[config.mk]
export PLATFORM = ihp-sg13g2
export DESIGN_NAME = cpu_run_sequencer_flat
export DESIGN_NICKNAME = d
export VERILOG_FILES = /design/src/rtl/cpu_run_sequencer_pkg.sv /design/src/rtl/cpu_run_sequencer_if.sv /design/src/rtl/cpu_run_sequencer_snoop.sv /design/src/rtl/cpu_run_sequencer.sv /design/src/flat_wrapper.sv
export SDC_FILE = /design/constraint.sdc
export NUM_CORES = 1
export LEC_CHECK = 0
export ABC_CLOCK_PERIOD_IN_PS = 2000
export BUFFER_PORTS_ARGS = -buffer_cell sg13g2_buf_4
export CORE_MARGIN = 24
export CORE_UTILIZATION = 45
export CTS_BUF_LIST = sg13g2_buf_4
export CTS_CLUSTER_DIAMETER = 120
export DETAILED_ROUTE_END_ITERATION = 6
export PLACE_DENSITY = 0.77
export SLEW_MARGIN = 20
export SYNTH_ARGS = -nofsm -noshare
export SYNTH_HDL_FRONTEND = slang
export SYNTH_HIERARCHICAL = 1
export SYNTH_SLANG_ARGS = --single-unit
[constraint.sdc]
create_clock -name clk -period 2 [get_ports clk]
set_input_delay 0.6 -clock clk [delete_from_list [all_inputs] [get_ports clk]]
set_output_delay 0.6 -clock clk [all_outputs]
set_load 0.01 [all_outputs]
[src/rtl/cpu_run_sequencer_pkg.sv]
// Shared types and default addresses for the CPU run sequencer.
// Decides where IN/OUT words live in data memory and how long a run may last.
package cpu_seq_pkg;

   typedef enum logic [2:0] {
      IDLE = 3'd0,
      HALT = 3'd1,
      RSTL = 3'd2,
      WR1  = 3'd3,
      WR2  = 3'd4,
      RUN  = 3'd5,
      DONE = 3'd6
   } seq_state_t;

   localparam int unsigned DEF_RST_CYCLES = 4;
   localparam int unsigned DEF_RUN_MAX    = 1024;

   localparam logic [31:0] DEF_ADDR_IN1  = 32'h0000_0000;
   localparam logic [31:0] DEF_ADDR_IN2  = 32'h0000_0004;
   localparam logic [31:0] DEF_ADDR_OUT1 = 32'h0000_0020;
   localparam logic [31:0] DEF_ADDR_OUT2 = 32'h0000_0030;

   // OUT_1/OUT_2 are matched as whole words; byte lanes are irrelevant.
   function automatic logic word_match(input logic [29:0] word_addr,
                                       input logic [31:0] byte_addr);
      return word_addr == byte_addr[31:2];
   endfunction

endpackage

[src/rtl/cpu_run_sequencer_if.sv]
// Bundle between the sequencer and its surroundings (LCD entry, CPU DM port, DataMem ctl port).
// master = sequencer side, slave = environment side.
interface cpu_run_sequencer_if;

   logic        input_valid;
   logic        input_sel;
   logic [31:0] input_value;

   logic        cpu_dm_cs;
   logic        cpu_dm_w;
   logic [31:0] cpu_dm_addr;
   logic [31:0] cpu_dm_wdata;

   logic        cpu_clk_en;
   logic        cpu_rstn;
   logic        dm_ctl_sel;
   logic        dm_ctl_w;
   logic [31:0] dm_ctl_addr;
   logic [31:0] dm_ctl_wdata;

   logic [31:0] in1;
   logic [31:0] in2;
   logic [31:0] out1;
   logic [31:0] out2;
   logic        busy;
   logic        timeout;

   modport master (
      input  input_valid, input_sel, input_value,
      input  cpu_dm_cs, cpu_dm_w, cpu_dm_addr, cpu_dm_wdata,
      output cpu_clk_en, cpu_rstn, dm_ctl_sel, dm_ctl_w, dm_ctl_addr, dm_ctl_wdata,
      output in1, in2, out1, out2, busy, timeout
   );

   modport slave (
      output input_valid, input_sel, input_value,
      output cpu_dm_cs, cpu_dm_w, cpu_dm_addr, cpu_dm_wdata,
      input  cpu_clk_en, cpu_rstn, dm_ctl_sel, dm_ctl_w, dm_ctl_addr, dm_ctl_wdata,
      input  in1, in2, out1, out2, busy, timeout
   );

endinterface

[src/rtl/cpu_run_sequencer_snoop.sv]
// Watches the CPU data-memory port and flags committed stores to OUT_1 / OUT_2.
// Purely combinational; the sequencer decides what to do with the strobes.
module seq_store_snoop
   import cpu_seq_pkg::*;
#(
   parameter logic [31:0] ADDR_OUT1 = DEF_ADDR_OUT1,
   parameter logic [31:0] ADDR_OUT2 = DEF_ADDR_OUT2
) (
   input  logic        cs,
   input  logic        w,
   input  logic        en,
   input  logic [31:0] addr,
   output logic        cap_out1,
   output logic        cap_out2
);

   logic store;
   logic unused_lsb;

   assign unused_lsb = ^addr[1:0];

   always_comb begin
      store    = cs & w & en;
      cap_out1 = store & word_match(addr[31:2], ADDR_OUT1);
      cap_out2 = store & word_match(addr[31:2], ADDR_OUT2);
   end

endmodule

[src/rtl/cpu_run_sequencer.sv]
// Halts, resets, preloads and runs the single-cycle CPU for each touch-screen entry.
//   state | meaning
//   IDLE  | nothing running, waiting for first entry
//   HALT  | CPU frozen one cycle, timeout flag cleared
//   RSTL  | cpu_rstn held low for RST_CYCLES cycles
//   WR1   | sequencer owns DataMem, writes in1 to ADDR_IN1
//   WR2   | sequencer owns DataMem, writes in2 to ADDR_IN2
//   RUN   | CPU clock enabled, stores snooped, run counter ticking
//   DONE  | run finished (OUT_2 store or timeout), results held
module cpu_run_sequencer
   import cpu_seq_pkg::*;
#(
   parameter int unsigned RST_CYCLES = DEF_RST_CYCLES,
   parameter int unsigned RUN_MAX    = DEF_RUN_MAX,
   parameter logic [31:0] ADDR_IN1   = DEF_ADDR_IN1,
   parameter logic [31:0] ADDR_IN2   = DEF_ADDR_IN2,
   parameter logic [31:0] ADDR_OUT1  = DEF_ADDR_OUT1,
   parameter logic [31:0] ADDR_OUT2  = DEF_ADDR_OUT2
) (
   input  logic                  clk,
   input  logic                  resetn,
   cpu_run_sequencer_if.master   bus
);

   localparam int unsigned RUN_W = $clog2(RUN_MAX) + 1;
   localparam int unsigned RST_W = $clog2(RST_CYCLES) + 1;

   localparam logic [RUN_W-1:0] RUN_LAST = RUN_W'(RUN_MAX - 1);
   localparam logic [RST_W-1:0] RST_LOAD = RST_W'(RST_CYCLES - 1);

   seq_state_t state, state_nxt;

   logic [RST_W-1:0] rst_cnt, rst_cnt_nxt;
   logic [RUN_W-1:0] run_cnt, run_cnt_nxt;

   logic [31:0] in1_q, in1_nxt;
   logic [31:0] in2_q, in2_nxt;
   logic [31:0] out1_q, out1_nxt;
   logic [31:0] out2_q, out2_nxt;
   logic        timeout_q, timeout_nxt;

   logic        clk_en_q, clk_en_nxt;
   logic        rstn_q, rstn_nxt;
   logic        sel_q, sel_nxt;
   logic        w_q, w_nxt;
   logic [31:0] addr_q, addr_nxt;
   logic [31:0] wdata_q, wdata_nxt;
   logic        busy_q, busy_nxt;

   logic snoop_en;
   logic cap_out1;
   logic cap_out2;

   assign snoop_en = clk_en_q & (state == RUN);

   seq_store_snoop #(
      .ADDR_OUT1 (ADDR_OUT1),
      .ADDR_OUT2 (ADDR_OUT2)
   ) u_snoop (
      .cs       (bus.cpu_dm_cs),
      .w        (bus.cpu_dm_w),
      .en       (snoop_en),
      .addr     (bus.cpu_dm_addr),
      .cap_out1 (cap_out1),
      .cap_out2 (cap_out2)
   );

   always_comb begin
      state_nxt   = state;
      rst_cnt_nxt = rst_cnt;
      run_cnt_nxt = run_cnt;
      in1_nxt     = in1_q;
      in2_nxt     = in2_q;
      out1_nxt    = out1_q;
      out2_nxt    = out2_q;
      timeout_nxt = timeout_q;

      // Entries are latched in every state; only IDLE/DONE/RUN react with a restart.
      if (bus.input_valid) begin
         if (bus.input_sel) in2_nxt = bus.input_value;
         else               in1_nxt = bus.input_value;
      end

      if (cap_out1) out1_nxt = bus.cpu_dm_wdata;
      if (cap_out2) out2_nxt = bus.cpu_dm_wdata;

      case (state)
         IDLE, DONE: begin
            if (bus.input_valid) state_nxt = HALT;
         end
         HALT: begin
            state_nxt   = RSTL;
            rst_cnt_nxt = RST_LOAD;
            timeout_nxt = 1'b0;
         end
         RSTL: begin
            if (rst_cnt == '0) state_nxt = WR1;
            else               rst_cnt_nxt = rst_cnt - 1'b1;
         end
         WR1: state_nxt = WR2;
         WR2: begin
            state_nxt   = RUN;
            run_cnt_nxt = '0;
         end
         RUN: begin
            // A new entry aborts the run; an OUT_2 store beats a same-cycle timeout.
            if (bus.input_valid) begin
               state_nxt = HALT;
            end else if (cap_out2) begin
               state_nxt = DONE;
            end else if (run_cnt == RUN_LAST) begin
               state_nxt   = DONE;
               timeout_nxt = 1'b1;
            end else begin
               run_cnt_nxt = run_cnt + 1'b1;
            end
         end
         default: state_nxt = IDLE;
      endcase

      // Outputs are decoded from the next state so they are registered alongside it.
      clk_en_nxt = (state_nxt == RUN);
      rstn_nxt   = (state_nxt != RSTL);
      sel_nxt    = (state_nxt == WR1) || (state_nxt == WR2);
      w_nxt      = sel_nxt;
      busy_nxt   = (state_nxt != IDLE) && (state_nxt != DONE);
      addr_nxt   = '0;
      wdata_nxt  = '0;
      if (state_nxt == WR1) begin
         addr_nxt  = ADDR_IN1;
         wdata_nxt = in1_nxt;
      end else if (state_nxt == WR2) begin
         addr_nxt  = ADDR_IN2;
         wdata_nxt = in2_nxt;
      end
   end

   always_ff @(posedge clk or negedge resetn) begin
      if (!resetn) begin
         state     <= IDLE;
         rst_cnt   <= '0;
         run_cnt   <= '0;
         in1_q     <= '0;
         in2_q     <= '0;
         out1_q    <= '0;
         out2_q    <= '0;
         timeout_q <= 1'b0;
         clk_en_q  <= 1'b0;
         rstn_q    <= 1'b1;
         sel_q     <= 1'b0;
         w_q       <= 1'b0;
         addr_q    <= '0;
         wdata_q   <= '0;
         busy_q    <= 1'b0;
      end else begin
         state     <= state_nxt;
         rst_cnt   <= rst_cnt_nxt;
         run_cnt   <= run_cnt_nxt;
         in1_q     <= in1_nxt;
         in2_q     <= in2_nxt;
         out1_q    <= out1_nxt;
         out2_q    <= out2_nxt;
         timeout_q <= timeout_nxt;
         clk_en_q  <= clk_en_nxt;
         rstn_q    <= rstn_nxt;
         sel_q     <= sel_nxt;
         w_q       <= w_nxt;
         addr_q    <= addr_nxt;
         wdata_q   <= wdata_nxt;
         busy_q    <= busy_nxt;
      end
   end

   assign bus.cpu_clk_en   = clk_en_q;
   assign bus.cpu_rstn     = rstn_q;
   assign bus.dm_ctl_sel   = sel_q;
   assign bus.dm_ctl_w     = w_q;
   assign bus.dm_ctl_addr  = addr_q;
   assign bus.dm_ctl_wdata = wdata_q;
   assign bus.in1          = in1_q;
   assign bus.in2          = in2_q;
   assign bus.out1         = out1_q;
   assign bus.out2         = out2_q;
   assign bus.busy         = busy_q;
   assign bus.timeout      = timeout_q;

endmodule

[src/flat_wrapper.sv]
// flat-port wrapper written by rule: the top's interface ports become plain ports
module cpu_run_sequencer_flat import cpu_seq_pkg::*;
#(
   parameter int unsigned RST_CYCLES = DEF_RST_CYCLES,
   parameter int unsigned RUN_MAX    = DEF_RUN_MAX,
   parameter logic [31:0] ADDR_IN1   = DEF_ADDR_IN1,
   parameter logic [31:0] ADDR_IN2   = DEF_ADDR_IN2,
   parameter logic [31:0] ADDR_OUT1  = DEF_ADDR_OUT1,
   parameter logic [31:0] ADDR_OUT2  = DEF_ADDR_OUT2
)
  (clk, resetn, bus_input_valid, bus_input_sel, bus_input_value, bus_cpu_dm_cs, bus_cpu_dm_w, bus_cpu_dm_addr, bus_cpu_dm_wdata, bus_cpu_clk_en, bus_cpu_rstn, bus_dm_ctl_sel, bus_dm_ctl_w, bus_dm_ctl_addr, bus_dm_ctl_wdata, bus_in1, bus_in2, bus_out1, bus_out2, bus_busy, bus_timeout);
  cpu_run_sequencer_if bus_i ();
  input  logic clk;
  input  logic resetn;
  input wire logic [$bits(bus_i.input_valid)-1:0] bus_input_valid;
  input wire logic [$bits(bus_i.input_sel)-1:0] bus_input_sel;
  input wire logic [$bits(bus_i.input_value)-1:0] bus_input_value;
  input wire logic [$bits(bus_i.cpu_dm_cs)-1:0] bus_cpu_dm_cs;
  input wire logic [$bits(bus_i.cpu_dm_w)-1:0] bus_cpu_dm_w;
  input wire logic [$bits(bus_i.cpu_dm_addr)-1:0] bus_cpu_dm_addr;
  input wire logic [$bits(bus_i.cpu_dm_wdata)-1:0] bus_cpu_dm_wdata;
  output wire logic [$bits(bus_i.cpu_clk_en)-1:0] bus_cpu_clk_en;
  output wire logic [$bits(bus_i.cpu_rstn)-1:0] bus_cpu_rstn;
  output wire logic [$bits(bus_i.dm_ctl_sel)-1:0] bus_dm_ctl_sel;
  output wire logic [$bits(bus_i.dm_ctl_w)-1:0] bus_dm_ctl_w;
  output wire logic [$bits(bus_i.dm_ctl_addr)-1:0] bus_dm_ctl_addr;
  output wire logic [$bits(bus_i.dm_ctl_wdata)-1:0] bus_dm_ctl_wdata;
  output wire logic [$bits(bus_i.in1)-1:0] bus_in1;
  output wire logic [$bits(bus_i.in2)-1:0] bus_in2;
  output wire logic [$bits(bus_i.out1)-1:0] bus_out1;
  output wire logic [$bits(bus_i.out2)-1:0] bus_out2;
  output wire logic [$bits(bus_i.busy)-1:0] bus_busy;
  output wire logic [$bits(bus_i.timeout)-1:0] bus_timeout;
  assign bus_i.input_valid = bus_input_valid;
  assign bus_i.input_sel = bus_input_sel;
  assign bus_i.input_value = bus_input_value;
  assign bus_i.cpu_dm_cs = bus_cpu_dm_cs;
  assign bus_i.cpu_dm_w = bus_cpu_dm_w;
  assign bus_i.cpu_dm_addr = bus_cpu_dm_addr;
  assign bus_i.cpu_dm_wdata = bus_cpu_dm_wdata;
  assign bus_cpu_clk_en = bus_i.cpu_clk_en;
  assign bus_cpu_rstn = bus_i.cpu_rstn;
  assign bus_dm_ctl_sel = bus_i.dm_ctl_sel;
  assign bus_dm_ctl_w = bus_i.dm_ctl_w;
  assign bus_dm_ctl_addr = bus_i.dm_ctl_addr;
  assign bus_dm_ctl_wdata = bus_i.dm_ctl_wdata;
  assign bus_in1 = bus_i.in1;
  assign bus_in2 = bus_i.in2;
  assign bus_out1 = bus_i.out1;
  assign bus_out2 = bus_i.out2;
  assign bus_busy = bus_i.busy;
  assign bus_timeout = bus_i.timeout;
  cpu_run_sequencer #(.RST_CYCLES(RST_CYCLES), .RUN_MAX(RUN_MAX), .ADDR_IN1(ADDR_IN1), .ADDR_IN2(ADDR_IN2), .ADDR_OUT1(ADDR_OUT1), .ADDR_OUT2(ADDR_OUT2)) u_core (.clk(clk), .resetn(resetn), .bus(bus_i));
endmodule
==> results.sh, run 1 <==
export IMPL_outcome="finished with violations"
export IMPL_failed_checks="fanout limit"
export IMPL_synthDistinctLibCells=36
export IMPL_p_leak_nw=844
export IMPL_cts_buffers=49
export IMPL_nFillCells=1419
export IMPL_synth_area_per_cell_um2=23.7
export IMPL_wl_per_cell_um=36.6
export IMPL_cts_htree_levels=5
export IMPL_power_density_nw_per_um2=474
export IMPL_timing_hold_ws_ns=0.300
export IMPL_yosysSeqAreaShare=0.656
export IMPL_cts_tree="built"
export IMPL_clock_skew_ns=0.0113
export IMPL_setup_tns_ns=0
export IMPL_n_antenna_cell=0
export IMPL_finalPower_mw=8.83
export IMPL_grt_max_degree=17
export IMPL_worst_pin_slew_ns=0.422
export IMPL_ant_nets=0
export IMPL_drive_gt1_frac=0.366
export IMPL_slew_viol_final=0
export IMPL_path_clk_slew_ns=0.04
export IMPL_die_h_um=222
export IMPL_clock_latency_ns=0.39
export IMPL_finalCriticalPeriod_ns=1.88
export IMPL_vdd_ir_drop_max_uv=9200
export IMPL_grt_pass1_vias=6008
export IMPL_via_per_inst=5.96
export IMPL_critPathMaxFanout=8
export IMPL_synth_seq_cells=183
export IMPL_period_share=0.941
export IMPL_placed_area_um2=17900
export IMPL_clockBufferDepth=3
export IMPL_combPwrFrac=0.158
export IMPL_synthTopCellsByArea="dfrbpq_1 (66%), mux2_1 (17%), a22oi_1 (3.0%)"
export IMPL_crit_path_end_kind="flip-flop"
export IMPL_num_vias=5619
export IMPL_switchingPower_mw=1.73
export IMPL_routed_wl_um=34400
export IMPL_place_gp_congestion=0.577
export IMPL_root_buffer="buf_4"
export IMPL_synth_top_area_cell="dfrbpq_1"
export IMPL_first_pass_iters=4
export IMPL_antenna_found_initial=0
export IMPL_rows=45
export IMPL_timing_fmax_ghz=0.531
export IMPL_core_um2=29600
export IMPL_synth_ff_type="dfrbpq_1"
export IMPL_grt_pass1_wl_um=49500
export IMPL_finalHoldViolations=0
export IMPL_switching_share=0.195
export IMPL_drc_errors=0
export IMPL_grt_setup_unrepaired="false"
export IMPL_fin_nets=1037
export IMPL_grt_total_usage=0.0904
export IMPL_p_int_mw=7.11
export IMPL_drv_cap=0
export IMPL_final_cell_mix="buf_4 (318), dfrbpq_1 (183), mux2_1 (129)"
export IMPL_io_pins=300
export IMPL_first_iter_violations=308
export IMPL_start_kind="flip-flop"
export IMPL_layout_commonest_cell="buf_4"
export IMPL_dp_hpwl_um=28600
export IMPL_ys_warn_count=5
export IMPL_grt_overflow=0
export IMPL_crit_required_ns=2.26
export IMPL_critPathKind="flip-flop to flip-flop"
export IMPL_start_util=0.461
export IMPL_dieArea_um2=49400
export IMPL_syn_inst=576
export IMPL_layout_area_overhead_vs_synth_pct=36.4
export IMPL_setup_viol=0
export IMPL_synth_area_um2=13700
export IMPL_cp_data_arrival_time_ns=2.15
export IMPL_final_area_um2=18600
export IMPL_maxSlewHeadroom=0.832
export IMPL_hp_class="flip-flop to flip-flop"
export IMPL_fp_dieW_um=222
export IMPL_nWellTaps=0
export IMPL_drv_fanout=1
export IMPL_port_buffer_count=266
export IMPL_clock_power_share=0.202
export IMPL_seqPwrFrac=0.640
export IMPL_cts_sinks=183
export IMPL_synth_top_cell_area_share=0.656
## path summary, 6_finish.rpt
| check | start | end | slack, ns | cells after the start |
|---|---|---|---|---|
| setup / recovery | u_core/state[2] | u_core/bus.out2[14] | 0.12 | 9 |
| hold / removal | u_core/rst_cnt[2] | u_core/rst_cnt[2] | 0.30 | 1 |
| setup reg to reg | u_core/state[2] | u_core/bus.out2[14] | 0.12 | 9 |
| hold reg to reg | u_core/rst_cnt[2] | u_core/rst_cnt[2] | 0.30 | 1 |
| max in group asynchronous | resetn | u_core/bus.out1[20] | 1.06 | 3 |
| min in group asynchronous | resetn | u_core/bus.in1[5] | 0.57 | 2 |
## state kept, by name (all words and copies together), names as in the netlist
name,count
u_core/bus.out1,32
u_core/bus.timeout,1
u_core/bus.dm_ctl_w,1
u_core/bus.out2,32
u_core/run_cnt,11
u_core/bus.in2,32
u_core/rst_cnt,3
u_core/bus.dm_ctl_wdata,32
u_core/bus.dm_ctl_addr,1
u_core/state,3
u_core/bus.busy,1
u_core/bus.cpu_clk_en,1
u_core/bus.cpu_rstn,1
u_core/bus.in1,32
## final cells by class
class / count / area [µm²] / share of cell area
Sequential cell: 183 / 8960 / 0.481
Timing Repair Buffer: 345 / 4550 / 0.244
Multi-Input combinational cell: 280 / 3900 / 0.209
Clock buffer: 49 / 711 / 0.0381
Inverter: 45 / 250 / 0.0134
Tie cell: 31 / 225 / 0.0121
Clock inverter: 9 / 49.0 / 0.00263
## synthesized netlist by cell type, types with 2 or more instances
library cell	number
a21oi_1	12
nor4_2	3
nor3_1	4
nand4_1	7
a21o_1	5
buf_1	47
mux2_1	129
buf_2	16
nand2_1	11
nor4_1	11
and3_1	2
or3_1	3
nand3_1	7
nor2b_1	4
nor2_1	8
and2_1	4
or2_1	5
inv_1	44
buf_4	3
nand3b_1	2
a22oi_1	38
dfrbpq_1	183
o21ai_1	7
nand2b_1	9
## layer usage
layer	up-vias	global-route usage	wire (µm)
Metal3	100	0.127	13500
Metal1	2812	-	-
Metal2	2707	0.247	19900
Metal5	-	0	0
Metal4	0	0.00162	974
## cells by family after synthesis
family	after synthesis	share of synthesized area
DFF	183	0.656
buffers and inverters	112	0.0588
and+or+nand+nor	86	0.0630
AOI/OAI and AO/OA	63	0.0485
other	1	0.000531
xor gates and xnor gates	2	0.00212
muxes	129	0.171
## critical path, cell delays in order, from the launching register on
cell and delay (ns):
dfrbpq_1 0.23, nor2b_2 0.21, and2_1 0.18, and2_1 0.14, nand4_1 0.13, nor4_2 0.18, and2_1 0.19, buf_4 0.18
buf_4 0.14, mux2_1 0.17
## timing repair
action | in CTS | in global routing
gates resized for setup | 0 | 1
hold buffers | 0 | 0
endpoints found under the setup margin | 0 | 5
setup buffers | 0 | 0
## power by group through the flow
stage / logic (mW) / clock network [mW] / registers, mW
after CTS: 1.40 / 1.80 / 5.66
final: 1.39 / 1.78 / 5.66
after global routing: 1.51 / 1.96 / 5.68
after floorplan: 0.588 / 0 / 5.72
after detailed placement: 1.40 / 0 / 5.72
after global placement: 1.35 / 0 / 5.70
## stage by stage
step	util	std cells	setup WS, ns
3_5_place_dp	0.603	884	0.0268
4_1_cts	0.629	942	0.0869
2_1_floorplan	-	606	0.179
5_1_grt	0.629	942	0.00877
6_report	0.629	942	0.118
3_3_place_gp	0.603	884	0.0747
(Power assumes the default switching activity.)
==> run 2, diff against run 1 <==
--- a/config.mk
+++ b/config.mk
@@ -13,8 +13,8 @@
 export CTS_CLUSTER_DIAMETER = 120
 export DETAILED_ROUTE_END_ITERATION = 6
 export PLACE_DENSITY = 0.77
+export REMOVE_ABC_BUFFERS = 1
 export SLEW_MARGIN = 20
 export SYNTH_ARGS = -nofsm -noshare
 export SYNTH_HDL_FRONTEND = slang
-export SYNTH_HIERARCHICAL = 1
 export SYNTH_SLANG_ARGS = --single-unit
==> run 2 against run 1 <==
  * The flow still finishes with violations (fanout limit)
  * First-iteration DRC count increased by 0.32%
  * Power increased by 0.91%
  * Wire length is 2.3% higher
  * Sequential power increased by 0.7%
  * Global-route usage rose by 0.096 points
  * Die area increased by 1.7%
  * Core utilization is 0.13 points higher
  * Final cell count is 1.1% higher
  * Critical path depth is 2 lower
  * Largest power group unchanged
  * Highest routed layer is now Metal5
==> results.sh, run 2 <==
export IMPL_outcome="finished with violations"
export IMPL_failed_checks="fanout limit"
export IMPL_synth_area_mux_share=0.168
export IMPL_crit_path_end_kind="flip-flop"
export IMPL_clockBufferDepth=3
export IMPL_first_pass_iters=4
export IMPL_nWellTaps=0
export IMPL_period_share=0.813
export IMPL_dp_hpwl_um=28800
export IMPL_post_cts_resized=0
export IMPL_p_int_mw=7.16
export IMPL_synth_seq_cells=183
export IMPL_cp_data_arrival_time_ns=1.89
export IMPL_crit_path_top_delay_cell="nand4_1"
export IMPL_start_kind="input pin"
export IMPL_first_iter_violations=309
export IMPL_startpoint="bus_cpu_dm_addr[21]"
export IMPL_wl_per_cell_um=37.0
export IMPL_synthDistinctLibCells=31
export IMPL_antenna_found_initial=0
export IMPL_setup_viol=0
export IMPL_finalCriticalPeriod_ns=1.63
export IMPL_cp_top_family="simple AND/OR/NAND/NOR gates"
export IMPL_path_clk_slew_ns=0.04
export IMPL_dieArea_um2=50200
export IMPL_synth_comb_area_leader="multiplexers"
export IMPL_routed_wl_um=35200
export IMPL_num_vias=5801
export IMPL_maxSlewHeadroom=0.837
export IMPL_switchingPower_mw=1.75
export IMPL_critPathKind="input pin to flip-flop"
export IMPL_ys_warn_count=1
export IMPL_synth_area_um2=14000
export IMPL_hp_class="flip-flop to flip-flop"
export IMPL_core_um2=30000
export IMPL_layout_commonest_cell="buf_4"
export IMPL_fin_nets=1047
export IMPL_timing_hold_ws_ns=0.295
export IMPL_n_antenna_cell=0
export IMPL_nFillCells=1410
export IMPL_synth_compound_area_frac=0.0582
export IMPL_cts_tree="built"
export IMPL_port_buffer_count=266
export IMPL_die_h_um=224
export IMPL_power_density_nw_per_um2=472
export IMPL_synth_top_area_cell="dfrbpq_1"
export IMPL_grt_pass1_wl_um=51700
export IMPL_critPathBufInv=3
export IMPL_finalPower_mw=8.91
export IMPL_synth_ff_type="dfrbpq_1"
export IMPL_combPwrFrac=0.160
export IMPL_min_from="u_core.run_cnt[10]"
export IMPL_synth_xor_area_share=0.00104
export IMPL_start_util=0.466
export IMPL_io_pins=300
export IMPL_crit_required_ns=2.27
export IMPL_clock_power_share=0.200
export IMPL_ys_top_cells_by_count="dfrbpq_1 (183), mux2_1 (127), buf_1 (53)"
export IMPL_grt_setup_unrepaired="false"
export IMPL_cts_buffers=49
export IMPL_worst_pin_slew_ns=0.409
export IMPL_worst_r2r_setup_slack_ns=0.44
export IMPL_place_gp_congestion=0.593
export IMPL_fin_cells=952
export IMPL_crit_chain="buf_4 -> nor4_2 -> nand4_1 -> nor4_1 -> buf_2 -> buf_1 -> mux2_1"
export IMPL_rows=45
export IMPL_whs_endpoint="u_core.run_cnt[10]"
export IMPL_grt_total_usage=0.0914
export IMPL_grt_max_degree=17
export IMPL_synthTopCellsByArea="dfrbpq_1 (64%), mux2_1 (17%), a21o_1 (3.1%)"
export IMPL_grt_overflow=0
export IMPL_via_per_inst=6.09
export IMPL_rr_endpoint="u_core.bus.out2[4]"
export IMPL_hold_path_depth=2
export IMPL_seqPwrFrac=0.639
export IMPL_drive_gt1_frac=0.360
export IMPL_grt_pass1_vias=6183
export IMPL_root_buffer="buf_4"
export IMPL_drv_cap=0
export IMPL_p_leak_nw=852
export IMPL_drc_errors=0
export IMPL_vdd_ir_drop_max_uv=11100
export IMPL_r2r_cells=6
export IMPL_fp_dieW_um=224
export IMPL_timing_fmax_ghz=0.615
export IMPL_yosysMostFrequentCell="dfrbpq_1"
export IMPL_switching_share=0.196
export IMPL_max_stage_delay_ns=0.24
export IMPL_finalHoldViolations=0
export IMPL_synth_top_cell_area_share=0.642
export IMPL_layout_area_overhead_vs_synth_pct=35.3
export IMPL_drv_fanout=1
export IMPL_synthSimpleGateAreaFrac=0.0835
export IMPL_critPathMaxFanout=7
export IMPL_post_route_util=0.630
export IMPL_cts_htree_levels=5
export IMPL_clock_latency_ns=0.39
export IMPL_final_cell_mix="buf_4 (318), dfrbpq_1 (183), mux2_1 (127)"
export IMPL_clock_skew_ns=0.0100
export IMPL_ant_nets=0
export IMPL_ctsHoldBuffers=0
export IMPL_syn_inst=587
export IMPL_dpl_cell_count=894
export IMPL_cts_sinks=183
export IMPL_rr_startpoint="u_core.state[2]"
export IMPL_synth_area_per_cell_um2=23.8
export IMPL_postCtsSetupRepairBufs=0
export IMPL_slew_viol_final=0
export IMPL_yosysSeqAreaShare=0.642
==> run 2: changes by cell type after synthesis, moves of 6 or more <==
| cell | delta |
|---|---|
| a221oi_1 | +7 |
| buf_1 | +6 |
| nor4_1 | -8 |
| o21ai_1 | +7 |
| a21o_1 | +29 |
| buf_2 | -7 |
| and2_1 | +34 |
| inv_1 | -25 |
| nand2b_1 | -7 |
| a22oi_1 | -32 |
==> run 2: logic make-up (layout without fill, tap and decap cells) <==
family / Yosys count / in the layout
compound gates: 70 / 70
xor+xnor: 1 / 1
buf+inv: 85 / 420
flops: 183 / 183
mux: 129 / 129
other cells: 1 / 31
simple gates: 118 / 118
==> run 2: power by group through the flow <==
stage	sequential (mW)	clock (mW)	combinational (mW)
4_1_cts	5.70	1.81	1.44
6_report	5.70	1.79	1.43
2_1_floorplan	5.79	0	0.487
5_1_grt	5.73	1.97	1.54
3_3_place_gp	5.74	0	1.38
3_5_place_dp	5.76	0	1.42
==> run 2: area by class of cell <==
class	instances	area, µm²	area share
Sequential cell	183	8960	0.475
Timing Repair Buffer	343	4500	0.238
Tie cell	31	225	0.0119
Clock buffer	49	711	0.0376
Multi-Input combinational cell	318	4340	0.230
Clock inverter	9	49.0	0.00259
Inverter	19	103	0.00547
==> run 2: per-layer routing <==
| metal | wire length, µm | vias to the layer above | GRT usage |
|---|---|---|---|
| Metal1 | - | 2859 | - |
| Metal2 | 20100 | 2852 | 0.244 |
| Metal3 | 14600 | 88 | 0.134 |
| Metal4 | 483 | 2 | 0 |
| Metal5 | 47 | - | 0 |
==> run 2: worst max-delay path by stage <==
stage               slack, ns  cells after the start                   to
global placement         0.01                      7  u_core.bus.out2[13]
finish                   0.37                      7   u_core.bus.out2[4]
global route             0.30                      7   u_core.bus.out2[4]
floorplan               -2.25                      5    u_core.run_cnt[3]
detailed placement      -0.02                      7   u_core.bus.out2[4]
CTS                      0.40                      7  u_core.bus.out2[25]
==> run 2: per-stage QoR <==
stage / worst slack, ns / setup TNS [ns] / area, µm²
floorplan: -2.25 / -112.10 / 13600
global placement: 0.0101 / 0 / 18100
detailed placement: -0.0178 / -0.0587 / 18100
CTS: 0.396 / 0 / 18900
global route: 0.304 / 0 / 18900
finish: 0.374 / 0 / 18900
==> run 2: worst reg2reg max path, stage delays in order, from the launching register on <==
cell      delay, ns
dfrbpq_1       0.25
nand3b_1       0.27
or2_1          0.17
nor4_1         0.15
buf_2          0.19
buf_1          0.22
mux2_1         0.21
==> run 3, diff against run 2 <==
--- a/config.mk
+++ b/config.mk
@@ -5,14 +5,14 @@
 export SDC_FILE = /design/constraint.sdc
 export NUM_CORES = 1
 export LEC_CHECK = 0
-export ABC_CLOCK_PERIOD_IN_PS = 2000
+export ABC_CLOCK_PERIOD_IN_PS = 1300
 export BUFFER_PORTS_ARGS = -buffer_cell sg13g2_buf_4
 export CORE_MARGIN = 24
 export CORE_UTILIZATION = 45
 export CTS_BUF_LIST = sg13g2_buf_4
 export CTS_CLUSTER_DIAMETER = 120
 export DETAILED_ROUTE_END_ITERATION = 6
-export PLACE_DENSITY = 0.77
+export PLACE_DENSITY = 0.8
 export REMOVE_ABC_BUFFERS = 1
 export SLEW_MARGIN = 20
 export SYNTH_ARGS = -nofsm -noshare
==> constraint.sdc (replaced) <==
create_clock -name clk -period 1.3 [get_ports clk]
set_input_delay 0.39 -clock clk [delete_from_list [all_inputs] [get_ports clk]]
set_output_delay 0.39 -clock clk [all_outputs]
set_load 0.01 [all_outputs]
==> run 3 against run 2 <==
  * The flow still finishes with violations (fanout limit)
  * Critical path depth increased by 1
  * Die area unchanged
  * Count of clock-buffer cells in the layout is the same
  * Final cell count up 3.3%
  * Clock power grew 51%
  * Register-to-register slack lost 0.36 ns
  * Wire length is 5.3% lower
  * Via count shrank 5.4%
  * Non-clock buffer count up 31
  * Sequential share of layout area fell by 1.6 points
  * Setup slack got worse by 0.29 ns
  * First-iteration DRC count fell by 26%
  * Largest power group unchanged
==> results.sh, run 3 (synthesis gave the netlist of run 2 again) <==
export IMPL_place_gp_congestion=0.630
export IMPL_rows=45
export IMPL_post_place_ws_ns=-0.370
export IMPL_finalPower_mw=13.8
export IMPL_path_clk_slew_ns=0.04
export IMPL_crit_chain="buf_4 -> nor4_2 -> nand4_1 -> buf_1 -> nor4_2 -> buf_8 -> buf_8 -> mux2_1"
export IMPL_p_leak_nw=830
export IMPL_cp_data_arrival_time_ns=1.49
export IMPL_hold_path_depth=2
export IMPL_setup_ws_ns=0.0811
export IMPL_crit_required_ns=1.57
export IMPL_r2r_cells=8
export IMPL_grt_setup_unrepaired="false"
export IMPL_wl_per_cell_um=33.9
export IMPL_dpl_cell_count=921
export IMPL_n_antenna_cell=0
export IMPL_die_h_um=224
export IMPL_fin_nets=1078
export IMPL_seq_area_um2=8970
export IMPL_clock_skew_ns=0.0103
export IMPL_ctsHoldBuffers=0
export IMPL_power_density_nw_per_um2=704
export IMPL_rr_startpoint="u_core.bus.cpu_clk_en"
export IMPL_crit_path_top_delay_cell="nand4_1"
export IMPL_finalHoldViolations=0
export IMPL_wl_metal2_um=16900
export IMPL_final_cell_mix="buf_4 (327), dfrbpq_1 (182), mux2_1 (127)"
export IMPL_nFillCells=1364
export IMPL_placed_area_um2=18700
export IMPL_final_area_um2=19500
export IMPL_fp_dieW_um=224
export IMPL_grt_max_degree=17
export IMPL_timing_hold_ws_ns=0.183
export IMPL_layout_commonest_cell="buf_4"
export IMPL_cts_sinks=183
export IMPL_root_buffer="buf_4"
export IMPL_grt_total_usage=0.0871
export IMPL_cts_tree="built"
export IMPL_hp_class="input pin to flip-flop"
export IMPL_grt_pass1_wl_um=48800
export IMPL_antenna_found_initial=0
export IMPL_io_pins=300
export IMPL_setup_viol=0
export IMPL_drv_fanout=1
export IMPL_critPathMaxFanout=8
export IMPL_setup_tns_ns=0
export IMPL_metal4_wirelength_um=194
export IMPL_port_buffer_count=266
export IMPL_crit_path_end_kind="flip-flop"
export IMPL_first_pass_iters=4
export IMPL_outcome="finished with violations"
export IMPL_start_kind="input pin"
export IMPL_vdd_ir_drop_max_uv=9590
export IMPL_ant_nets=0
export IMPL_fin_cells=983
export IMPL_max_stage_delay_ns=0.20
export IMPL_clockBufferDepth=3
export IMPL_worst_path_stages=8
export IMPL_min_from="bus_cpu_dm_wdata[24]"
export IMPL_drc_errors=0
export IMPL_first_iter_violations=228
export IMPL_slew_viol_final=0
export IMPL_layout_area_overhead_vs_synth_pct=39.9
export IMPL_worst_r2r_setup_slack_ns=0.08
export IMPL_clock_latency_ns=0.39
export IMPL_start_util=0.466
export IMPL_grt_overflow=0
export IMPL_critPathBufInv=4
export IMPL_post_route_util=0.652
export IMPL_period_share=0.938
export IMPL_drive_gt1_frac=0.387
export IMPL_grt_pass1_vias=6074
export IMPL_dieArea_um2=50200
export IMPL_failed_checks="fanout limit"
export IMPL_drv_cap=0
export IMPL_num_vias=5488
export IMPL_cts_htree_levels=5
export IMPL_nWellTaps=0
export IMPL_dp_hpwl_um=27500
export IMPL_via_per_inst=5.58
export IMPL_core_um2=30000
export IMPL_cp_top_family="simple AND/OR/NAND/NOR gates"
export IMPL_maxSlewHeadroom=0.904
export IMPL_routed_wl_um=33400
export IMPL_multi_input_area_um2=4360
export IMPL_wl_metal3_um=16200
export IMPL_cts_buffers=49
export IMPL_timing_fmax_ghz=0.820
export IMPL_startpoint="bus_cpu_dm_addr[16]"
export IMPL_finalCriticalPeriod_ns=1.22
export IMPL_critPathKind="input pin to flip-flop"
export IMPL_worst_pin_slew_ns=0.241
## run 3: report_power, final
group	switching, mW	internal (mW)
clock	1.31	1.40
sequential	0.256	8.48
combinational	1.08	1.23
## run 3: cell type report
cell class / instances / area share
clock buffers: 49 / 0.0364
clock inverters: 9 / 0.00251
inverters: 19 / 0.00548
multi-input cells: 318 / 0.223
flip-flops and latches: 183 / 0.459
tie cells: 31 / 0.0115
repair buffers: 374 / 0.262
## run 3: worst paths after layout
| kind | to |
|---|---|
| worst max-delay path | u_core.bus.out1[20] |
| worst min-delay path | u_core.bus.out1[24] |
| worst max register to register | u_core.bus.out2[26] |
| worst min register to register | u_core.run_cnt[10] |
| max in group asynchronous | u_core.bus.out1[5] |
| min in group asynchronous | u_core.bus.dm_ctl_wdata[20] |
## run 3: what timing repair did
item,CTS,global route
endpoints found under the setup margin,34,82
resized for setup,2,14
setup buffers,2,3
pin swaps,1,3
## run 3: metal layers
metal   vias up  GRT usage  part of all wire
Metal3       41      0.152              0.49
Metal4        0          0            0.0058
Metal1     2924          -                 -
Metal2     2523      0.201              0.51
Metal5        -          0                 0
